--- src/rtl/event_ts_pkg.sv ---
// Shared types and constants for the event timestamper and its record buffer.
// Record fields are sized for the widest supported configuration; narrower
// instances zero-extend into them and the unused upper bits are trimmed away.
package event_ts_pkg;

  localparam int MAX_ID_W  = 8;
  localparam int MAX_TS_W  = 32;
  localparam int ERR_CNT_W = 16;

  localparam logic [ERR_CNT_W-1:0] ERR_CNT_MAX = '1;

  // One completed (or timed-out) interval.
  typedef struct packed {
    logic [MAX_ID_W-1:0] id;
    logic [MAX_TS_W-1:0] start_ts;
    logic [MAX_TS_W-1:0] end_ts;
    logic [MAX_TS_W-1:0] delta;
    logic                timeout;
  } ev_rec_t;

  // Increment that sticks at all-ones instead of wrapping.
  function automatic logic [ERR_CNT_W-1:0] sat_inc(input logic [ERR_CNT_W-1:0] v);
    return (v == ERR_CNT_MAX) ? v : v + ERR_CNT_W'(1);
  endfunction

endpackage

--- src/rtl/ev_rec_fifo.sv ---
// Synchronous first-word-fall-through FIFO holding timestamp records.
// Latency: a push at edge N is visible on pop_dat_o right after edge N when empty.
// Backpressure: pushes while full and pops while empty are ignored; caller gates on full/empty.
module ev_rec_fifo #(
  parameter int W     = 8,
  parameter int DEPTH = 4
) (
  input  logic         clk,
  input  logic         rst,
  input  logic         push_i,
  input  logic [W-1:0] push_dat_i,
  input  logic         pop_i,
  output logic [W-1:0] pop_dat_o,
  output logic         full_o,
  output logic         empty_o
);

  localparam int AW = $clog2(DEPTH);

  logic [W-1:0]  mem_q [DEPTH];
  logic [AW-1:0] wr_ptr_q;
  logic [AW-1:0] rd_ptr_q;
  logic [AW:0]   cnt_q;
  logic          push_ok;
  logic          pop_ok;

  assign full_o    = (cnt_q == (AW+1)'(DEPTH));
  assign empty_o   = (cnt_q == '0);
  assign push_ok   = push_i && !full_o;
  assign pop_ok    = pop_i && !empty_o;
  assign pop_dat_o = mem_q[rd_ptr_q];

  // Storage array; contents are only observed while occupancy covers them, so no reset.
  always_ff @(posedge clk) begin
    if (push_ok) begin
      mem_q[wr_ptr_q] <= push_dat_i;
    end
  end

  // Pointers and occupancy; depth is a power of two so pointers wrap naturally.
  always_ff @(posedge clk) begin
    if (rst) begin
      wr_ptr_q <= '0;
      rd_ptr_q <= '0;
      cnt_q    <= '0;
    end else begin
      if (push_ok) wr_ptr_q <= wr_ptr_q + 1'b1;
      if (pop_ok)  rd_ptr_q <= rd_ptr_q + 1'b1;
      case ({push_ok, pop_ok})
        2'b10:   cnt_q <= cnt_q + 1'b1;
        2'b01:   cnt_q <= cnt_q - 1'b1;
        default: cnt_q <= cnt_q;
      endcase
    end
  end

endmodule

--- src/rtl/event_timestamper_v2.sv ---
// Pairs start/end events per ID, timestamps them and emits interval records; optional timeout scan.
// Latency: record visible the cycle after the end (or timeout) edge when the output buffer is empty.
// Backpressure: end_ready drops while the record buffer is full; start_ready drops only on same-ID start/end collision.
module event_timestamper_v2
  import event_ts_pkg::*;
#(
  parameter int ID_W       = 3,
  parameter int TS_W       = 16,
  parameter int FIFO_DEPTH = 4,
  parameter int TIMEOUT    = 0
) (
  input  logic                 clk,
  input  logic                 rst,
  input  logic                 start_valid,
  output logic                 start_ready,
  input  logic [ID_W-1:0]      start_id,
  input  logic                 end_valid,
  output logic                 end_ready,
  input  logic [ID_W-1:0]      end_id,
  output logic                 out_valid,
  input  logic                 out_ready,
  output logic [ID_W-1:0]      out_id,
  output logic [TS_W-1:0]      out_start_ts,
  output logic [TS_W-1:0]      out_end_ts,
  output logic [TS_W-1:0]      out_delta,
  output logic                 out_timeout,
  output logic [ERR_CNT_W-1:0] err_orphan_cnt,
  output logic [ERR_CNT_W-1:0] err_dstart_cnt
);

  localparam int               NUM_ID = 2**ID_W;
  localparam logic [TS_W-1:0]  TMO    = TS_W'(TIMEOUT);

  logic [TS_W-1:0]      cnt_q;
  logic [NUM_ID-1:0]    active_q;
  logic [TS_W-1:0]      start_ts_q [NUM_ID];
  logic [ID_W-1:0]      scan_q;
  logic [ERR_CNT_W-1:0] orphan_q;
  logic [ERR_CNT_W-1:0] dstart_q;

  logic      collide;
  logic      start_fire;
  logic      end_fire;
  logic      end_hit;
  logic [TS_W-1:0] scan_age;
  logic      scan_due;
  logic      scan_blocked;
  logic      retire;

  logic      fifo_full;
  logic      fifo_empty;
  logic      push;
  logic      pop;
  ev_rec_t   push_rec;
  ev_rec_t   pop_rec;
  logic      unused_rec;

  logic [ID_W-1:0] sel_id;
  logic [TS_W-1:0] sel_start;
  logic [TS_W-1:0] sel_delta;

  // Same-ID start and end in one cycle: the end is served first, the start waits.
  assign collide     = start_valid && end_valid && (start_id == end_id);
  assign start_ready = !collide;
  assign end_ready   = !fifo_full;
  assign start_fire  = start_valid && start_ready;
  assign end_fire    = end_valid && end_ready;
  assign end_hit     = end_fire && active_q[end_id];

  // Timeout scan looks at one ID per cycle and backs off whenever the buffer
  // or the handshakes already claim this cycle's push slot or the same ID.
  assign scan_age     = cnt_q - start_ts_q[scan_q];
  assign scan_due     = (TIMEOUT != 0) && active_q[scan_q] && (scan_age >= TMO);
  assign scan_blocked = fifo_full || end_hit
                     || (start_fire && (start_id == scan_q))
                     || (end_fire && (end_id == scan_q));
  assign retire       = scan_due && !scan_blocked;
  assign push         = end_hit || retire;

  // Build the record for whichever source owns the push slot; end handshakes take priority.
  always_comb begin
    sel_id            = end_hit ? end_id : scan_q;
    sel_start         = start_ts_q[sel_id];
    sel_delta         = cnt_q - sel_start;
    push_rec          = '0;
    push_rec.id       = MAX_ID_W'(sel_id);
    push_rec.start_ts = MAX_TS_W'(sel_start);
    push_rec.end_ts   = MAX_TS_W'(cnt_q);
    push_rec.delta    = MAX_TS_W'(sel_delta);
    push_rec.timeout  = !end_hit;
  end

  // Free-running timestamp counter.
  always_ff @(posedge clk) begin
    if (rst) cnt_q <= '0;
    else     cnt_q <= cnt_q + 1'b1;
  end

  // Round-robin scan pointer, advances every cycle whether or not it retires.
  always_ff @(posedge clk) begin
    if (rst) scan_q <= '0;
    else     scan_q <= scan_q + 1'b1;
  end

  // Per-ID table: start sets/refreshes, end or timeout clears; the three never hit the same ID together.
  always_ff @(posedge clk) begin
    if (rst) begin
      active_q <= '0;
      for (int i = 0; i < NUM_ID; i++) start_ts_q[i] <= '0;
    end else begin
      if (start_fire) begin
        active_q[start_id]   <= 1'b1;
        start_ts_q[start_id] <= cnt_q;
      end
      if (end_fire) active_q[end_id] <= 1'b0;
      if (retire)   active_q[scan_q] <= 1'b0;
    end
  end

  // Protocol error counters: restart of a live ID, end of an idle ID.
  always_ff @(posedge clk) begin
    if (rst) begin
      orphan_q <= '0;
      dstart_q <= '0;
    end else begin
      if (start_fire && active_q[start_id]) dstart_q <= sat_inc(dstart_q);
      if (end_fire && !active_q[end_id])    orphan_q <= sat_inc(orphan_q);
    end
  end

  assign err_orphan_cnt = orphan_q;
  assign err_dstart_cnt = dstart_q;

  ev_rec_fifo #(
    .W     ($bits(ev_rec_t)),
    .DEPTH (FIFO_DEPTH)
  ) u_fifo (
    .clk        (clk),
    .rst        (rst),
    .push_i     (push),
    .push_dat_i (push_rec),
    .pop_i      (pop),
    .pop_dat_o  (pop_rec),
    .full_o     (fifo_full),
    .empty_o    (fifo_empty)
  );

  assign out_valid = !fifo_empty;
  assign pop       = out_valid && out_ready;

  // Fields read as zero whenever no record is presented.
  assign out_id       = out_valid ? pop_rec.id[ID_W-1:0]       : '0;
  assign out_start_ts = out_valid ? pop_rec.start_ts[TS_W-1:0] : '0;
  assign out_end_ts   = out_valid ? pop_rec.end_ts[TS_W-1:0]   : '0;
  assign out_delta    = out_valid ? pop_rec.delta[TS_W-1:0]    : '0;
  assign out_timeout  = out_valid && pop_rec.timeout;

  // Upper record bits beyond the configured widths are zero by construction.
  assign unused_rec = ^pop_rec;

endmodule

--- config.mk ---
export PLATFORM = ihp-sg13g2
export DESIGN_NAME = event_timestamper_v2
export DESIGN_NICKNAME = d
export VERILOG_FILES = /design/src/rtl/event_ts_pkg.sv /design/src/rtl/ev_rec_fifo.sv /design/src/rtl/event_timestamper_v2.sv
export SDC_FILE = /design/constraint.sdc
export NUM_CORES = 1
export LEC_CHECK = 0
export ABC_CLOCK_PERIOD_IN_PS = 7600
export BUFFER_PORTS_ARGS = -buffer_cell sg13g2_buf_2
export CAP_MARGIN = 20
export CORE_MARGIN = 18
export CORE_UTILIZATION = 39
export CTS_CLUSTER_SIZE = 4
export DETAILED_ROUTE_END_ITERATION = 6
export GPL_TIMING_DRIVEN = 0
export HOLD_SLACK_MARGIN = 0.1
export PLACE_DENSITY = 0.66
export SLEW_MARGIN = 20
export SYNTH_ARGS = -nofsm -noshare
export SYNTH_HDL_FRONTEND = slang
export SYNTH_SLANG_ARGS = --single-unit
--- constraint.sdc ---
create_clock -name clk -period 7.6 [get_ports clk]
set_input_delay 0.76 -clock clk [delete_from_list [all_inputs] [get_ports clk]]
set_output_delay 0.76 -clock clk [all_outputs]
set_load 0.03 [all_outputs]
==> results of run 1 <==
[logic make-up (layout without fill, tap and decap cells)]
group                     count (synthesis)  in the layout  share of synthesized area [%]
and+or+nand+nor                         781            781                           16.4
muxes                                   185            185                           13.2
buffers and inverters                   263            633                           5.96
DFF                                     404            404                           52.4
other                                     1            405                         0.0192
AOI/OAI and AO/OA                       341            341                           8.90
xor gates and xnor gates                 83             83                           3.19
[worst reg2reg max path, delay by kind of cell (launching register included)]
| family | cells | stage delay, ns |
|---|---|---|
| AOI/OAI and AO/OA | 4 | 0.50 |
| xor gates and xnor gates | 1 | 0.21 |
| and+or+nand+nor | 5 | 0.58 |
| buffers and inverters | 13 | 2.25 |
| DFF | 1 | 0.17 |
| muxes | 3 | 0.64 |
[sequential cells by signal, summed over array words and instances, names as in the netlist, named ones only]
| name | cells |
|---|---|
| u_fifo.wr_ptr_q | 2 |
| cnt_q | 16 |
| active_q | 8 |
| u_fifo.mem_q | 208 |
| u_fifo.cnt_q | 3 |
| start_ts_q | 128 |
| err_orphan_cnt | 16 |
| u_fifo.rd_ptr_q | 2 |
| scan_q | 3 |
| err_dstart_cnt | 16 |
[area by class of cell]
cell class	instances	area (sq um)
Buffer	227	2060
Fill cell	5287	47900
Multi-Input combinational cell	1390	15700
Timing Repair Buffer	241	1910
Sequential cell	404	19800
Inverter	36	196
Clock buffer	129	5850
Antenna cell	1	5.44
Tie cell	404	2930
[where the power goes]
| group | switching [mW] | internal, mW |
|---|---|---|
| logic | 0.161 | 0.159 |
| registers | 0.0173 | 2.95 |
| clock network | 0.891 | 2.45 |
[cell usage in the layout (no fill, tap or decap), types with 2 or more instances in the layout]
cell type and instances:
nand2_1 437, dfrbpq_1 404, tiehi 404, buf_1 336, a21oi_1 148, buf_16 131, o21ai_1 125, nor2_1 103
buf_2 101, mux2_1 100, mux4_1 81, nor2b_1 63, xnor2_1 51, nand3_1 42, nand2b_1 42, inv_1 36
xor2_1 32, a221oi_1 31, nor3_1 25, a22oi_1 21, buf_4 18, and2_1 18, or2_1 17, nand4_1 13
a21o_1 13, buf_8 11, nor4_1 9, mux2_2 4, and3_1 3, a21oi_2 3, nand2_2 2, or3_1 2
[through the flow]
step	hold WS (ns)	instance area, sq um	setup WS [ns]	utilization, %	std cells
4_1_cts	0.275	48500	3.02	50.3	2830
5_1_grt	0.284	48500	2.73	50.3	2831
2_1_floorplan	0.254	40700	4.26	-	2461
6_report	0.270	48500	2.90	50.3	2832
3_5_place_dp	0.270	42600	2.64	44.2	2701
3_3_place_gp	0.264	41500	3.82	43.1	2550
[worst paths after layout]
kind                         endpoint  slack (ns)  depth (start not counted)
hold reg to reg    u_fifo.mem_q[3][0]        0.27                          1
setup / recovery  u_fifo.mem_q[0][15]        2.90                         26
hold / removal     u_fifo.mem_q[3][0]        0.27                          1
setup reg to reg  u_fifo.mem_q[0][15]        3.11                         26
[layer usage]
layer,track usage [%],wire (um)
Metal2,24.1,46900
Metal3,15.6,40000
Metal4,0.675,5080
Metal5,0,69
==> results.py, run 1 <==
metrics = {
    "yosys": {
        "ys_top_cells_by_area": "dfrbpq_1 52%, nand2_1 8.4%, mux4_1 8.2%",
        "postSynthCellCount": 2058,
        "yosys.area.top_type": "dfrbpq_1",
        "seq_area_frac_synth_pct": 52.4,
        "synth_top_area_share_pct": 52.4,
        "synth.avg_cell_area_sq_um": 18.4,
        "ys_ff_latch": 404,
        "yosys-top-cells-count": "437 x nand2_1, 404 x dfrbpq_1, 184 x buf_1",
        "yosysMostFrequentCell": "nand2_1",
        "synth_ff_type": "dfrbpq_1",
        "synth_cell_types": 37,
        "synth_area_sq_mm": 0.0378,
        "ys_warn_count": 1,
    },
    "clock_tree": {
        "cts_setup_buffers": 0,
        "clk_pin_slew_ns": 0.02,
        "numClockSinks": 404,
        "cts_tree": "done",
        "cts_hold_buf": 0,
        "cts_buffers": 118,
        "cts_max_level": 4,
        "cts-root-buf": "buf_16",
        "clkLatencyLatePin_ns": 0.34,
        "clock_path_buffers": 3,
        "cts_resized": 0,
    },
    "die": {
        "die_area_sq_mm": 0.121,
        "fp.dieW_um": 347,
        "io_pins": 98,
        "tap-cell-count": 0,
        "coreArea_sq_mm": 0.0964,
        "rows": 82,
        "start_util_pct": 39.2,
        "die_h_um": 347,
    },
    "global_route": {
        "grt_remaining_overflow": 0,
        "grt_pass1_wl_um": 136000,
        "grt_max_degree": 17,
        "antenna_found_initial": 0,
        "grt.total_usage_pct": 9.87,
        "grt_pass1_vias": 17400,
    },
    "sta": {
        "skew_ns": 0.0121,
        "tns_ns": 0,
        "max-slew-margin-rel_pct": 80.1,
        "fmax_ghz": 0.213,
        "rsz0062_at_grt": "false",
        "hold_viol": 0,
        "drv_fanout": 1,
        "worstMarginPinSlew_ns": 0.500,
        "setup_violations": 0,
        "timing.final.crit_period_ns": 4.70,
        "slew_violations": 0,
        "final.period_utilization_pct": 61.9,
    },
    "drt": {
        "vias_per_cell": 6.08,
        "routed_wl_um": 92100,
        "vias": 17200,
        "ant_nets": 0,
        "avgRoutedWirePerCell_um": 32.5,
        "drt-pass1-iter-count": 5,
        "drtIter0Drc": 1140,
        "remaining_drc_errors": 0,
    },
    "place": {
        "gp_congestion": 0.494,
        "dp_hpwl_um": 70800,
        "portBuffers": 89,
    },
    "setup_path": {
        "r2r_start": "u_fifo.cnt_q[0]",
        "crit_family": "buffers and inverters",
        "startpoint_type": "input pin",
        "cp_max_fo": 8,
        "crit_arrival_ns": 4.90,
        "cpMaxStageDelayCell": "buf_1",
        "startpoint": "end_valid",
        "max_stage_delay_ns": 0.38,
        "path_class": "input pin to flip-flop",
        "required_ns": 7.79,
        "cp_num_buf_inv": 14,
        "critPathCaptureType": "flip-flop",
        "cpMostUsedCell": "buf_1",
    },
    "hold_path": {
        "hold_class": "flip-flop to flip-flop",
        "hold_start": "u_fifo.mem_q[3][0]",
    },
    "power_and_ir_drop": {
        "power_mw": 6.63,
        "p_per_area_mw_per_mm2": 137,
        "leakage_nw": 3330,
        "peakVddDrop_uv": 2380,
    },
    "final_layout": {
        "drive_gt1_share_pct": 9.68,
        "syn_to_final_growth_pct": 28.3,
        "final_nets": 2833,
    },
    "run": {
        "maxCapViolCount": 0,
    },
    "status": {
        "outcome": "finished, violations left",
        "violations": "fanout limit",
    },
}
Note: power is estimated with default switching activity, not from simulation.
==> run 2, diff against run 1 <==
--- a/config.mk
+++ b/config.mk
@@ -5,7 +5,7 @@
 export SDC_FILE = /design/constraint.sdc
 export NUM_CORES = 1
 export LEC_CHECK = 0
-export ABC_CLOCK_PERIOD_IN_PS = 7600
+export ABC_CLOCK_PERIOD_IN_PS = 4500
 export BUFFER_PORTS_ARGS = -buffer_cell sg13g2_buf_2
 export CAP_MARGIN = 20
 export CORE_MARGIN = 18
==> constraint.sdc (replaced) <==
create_clock -name clk -period 4.5 [get_ports clk]
set_input_delay 0.45 -clock clk [delete_from_list [all_inputs] [get_ports clk]]
set_output_delay 0.45 -clock clk [all_outputs]
set_load 0.03 [all_outputs]
==> results.py, run 2 (synthesis results as in run 1) <==
metrics = {
    "drt": {
        "wl_metal4_um": 4970,
        "remaining_drc_errors": 0,
        "top_layer": "Metal5",
        "metal3_length_um": 40000,
        "metal2Wirelength_um": 47100,
        "routed_wl_um": 92200,
        "vias": 17200,
        "vias_per_cell": 6.08,
        "drtIter0Drc": 1084,
        "ant_nets": 0,
        "drt-pass1-iter-count": 5,
        "avgRoutedWirePerCell_um": 32.6,
    },
    "setup_path": {
        "startpoint_type": "flip-flop",
        "r2r_cells": 24,
        "crit_arrival_ns": 4.34,
        "r2r_start": "u_fifo.cnt_q[0]",
        "critPathCaptureType": "flip-flop",
        "startpoint": "u_fifo.cnt_q[0]",
        "cpMaxStageDelayCell": "buf_1",
        "required_ns": 4.69,
        "setup.worst_path.end": "u_fifo.mem_q[0][15]",
        "rrSetupSlack_ns": 0.36,
        "path_cells": "buf_4 -> nor2_2 -> a21oi_1 -> buf_8 -> buf_1 -> nand2_2 -> buf_8 -> mux2_1 -> buf_8 -> buf_2 -> buf_4 -> buf_1 -> buf_1 -> buf_1 -> mux4_1 -> mux2_1 -> inv_1 -> nand3_1 -> nor4_1 -> nor3_2 -> buf_8 -> buf_1 -> xnor2_1 -> o21ai_1",
        "max_stage_delay_ns": 0.33,
        "cp_max_fo": 8,
        "path_class": "flip-flop to flip-flop",
        "cpMostUsedCell": "buf_1",
        "r2r_end": "u_fifo.mem_q[0][15]",
    },
    "final_layout": {
        "final_common_cell": "nand2_1",
        "largest_reg_flops": 208,
        "largest-register": "u_fifo.mem_q",
        "final_nets": 2833,
        "final_cell_mix": "437 x nand2_1, 404 x dfrbpq_1, 404 x tiehi",
        "fin_area_sq_mm": 0.0485,
        "syn_to_final_growth_pct": 28.3,
        "nFillCells": 5287,
        "drive_gt1_share_pct": 9.78,
        "reg_top3": "u_fifo.mem_q (208), start_ts_q (128)",
    },
    "global_route": {
        "grt_remaining_overflow": 0,
        "grt_max_degree": 17,
        "grt_pass1_wl_um": 136000,
        "antenna_found_initial": 0,
        "grt_pass1_vias": 17400,
        "grt.total_usage_pct": 9.87,
    },
    "sta": {
        "skew_ns": 0.0115,
        "final.period_utilization_pct": 92.1,
        "rsz0062_at_grt": "false",
        "max-slew-margin-rel_pct": 80.5,
        "fmax_ghz": 0.241,
        "drv_fanout": 1,
        "fin_ws_ns": 0.356,
        "timing.final.crit_period_ns": 4.14,
        "worstMarginPinSlew_ns": 0.488,
        "slew_violations": 0,
        "hold_viol": 0,
        "setup_violations": 0,
    },
    "power_and_ir_drop": {
        "p_per_area_mw_per_mm2": 231,
        "seqPwrFrac_pct": 44.8,
        "power_frac_comb_pct": 4.8,
        "power.switching_mw": 1.81,
        "switching_share_pct": 16.2,
        "peakVddDrop_uv": 4070,
        "power_mw": 11.2,
        "power_frac_clock_pct": 50.4,
        "leakage_nw": 3330,
        "p_int_mw": 9.39,
    },
    "run": {
        "maxCapViolCount": 0,
    },
    "clock_tree": {
        "numClockSinks": 404,
        "cts_tree": "done",
        "cts_max_level": 4,
        "cts_buffers": 118,
        "clk_pin_slew_ns": 0.02,
        "cts_hold_buf": 0,
        "cts-root-buf": "buf_16",
        "clkLatencyLatePin_ns": 0.34,
        "clock_path_buffers": 3,
    },
    "status": {
        "violations": "fanout limit",
        "outcome": "finished, violations left",
    },
    "die": {
        "fp.dieW_um": 347,
        "rows": 82,
        "start_util_pct": 39.2,
        "die_area_sq_mm": 0.121,
        "io_pins": 98,
        "die_h_um": 347,
        "tap-cell-count": 0,
        "coreArea_sq_mm": 0.0964,
    },
    "hold_path": {
        "hold_class": "flip-flop to flip-flop",
        "hold_start": "u_fifo.mem_q[3][0]",
    },
    "place": {
        "gp_congestion": 0.494,
        "dp_hpwl_um": 70800,
        "portBuffers": 89,
        "place_ws_ns": -0.150,
        "placed_cell_area_sq_mm": 0.0426,
    },
}
-- run 2: layout make-up --
type,instances,area (sq um),share of cell area (%)
Sequential cell,404,19800,40.8
Multi-Input combinational cell,1390,15700,32.5
Clock buffer,129,5850,12.1
Tie cell,404,2930,6.05
Buffer,227,2060,4.24
Timing Repair Buffer,241,1920,3.95
Inverter,36,196,0.404
Antenna cell,1,5.44,0.0112
-- run 2: stage by stage --
| step | utilization, % | hold slack (ns) | std cells | TNS [ns] |
|---|---|---|---|---|
| after CTS | 50.3 | 0.275 | 2830 | 0 |
| after floorplan | - | 0.254 | 2461 | 0 |
| final | 50.3 | 0.270 | 2832 | 0 |
| after global routing | 50.3 | 0.284 | 2831 | 0 |
| after global placement | 43.1 | 0.264 | 2550 | 0 |
| after detailed placement | 44.2 | 0.270 | 2701 | -0.549 |
-- run 2: critical path: cells and delay by family (launching register included) --
kind	cells	cell delay, ns
xor gates and xnor gates	1	0.21
AOI/OAI and AO/OA	2	0.24
muxes	3	0.59
DFF	1	0.17
and+or+nand+nor	5	0.52
buffers and inverters	13	2.27
-- run 2: power by group through the flow --
stage               logic (mW)  registers (mW)  clock network (mW)
finish                   0.540            5.01                5.65
global route             0.580            5.02                5.81
CTS                      0.533            5.01                5.65
detailed placement       0.530            5.05                   0
global placement         0.499            5.04                   0
floorplan                0.391            5.04                   0
-- run 2: timing repair --
| item | 4_1_cts | 5_1_grt |
|---|---|---|
| setup buffers | 0 | 0 |
| setup endpoints to repair | 0 | 7 |
| gates resized for setup | 0 | 3 |
| endpoints found under the hold margin | 0 | 0 |
-- run 2: metal layers --
layer | GRT usage, % | up-vias
Metal3 | 15.6 | 626
Metal1 | - | 8547
Metal5 | 0 | -
Metal2 | 24.1 | 8031
Metal4 | 0.675 | 16
-- run 2: worst min path at each step --
stage | slack (ns) | depth (start not counted) | end
3_3_place_gp | 0.26 | 1 | u_fifo.mem_q[2][0]
2_1_floorplan | 0.25 | 1 | u_fifo.mem_q[1][0]
4_1_cts | 0.28 | 1 | u_fifo.mem_q[3][0]
6_report | 0.27 | 1 | u_fifo.mem_q[3][0]
5_1_grt | 0.28 | 1 | u_fifo.mem_q[1][0]
3_5_place_dp | 0.27 | 1 | u_fifo.mem_q[3][0]
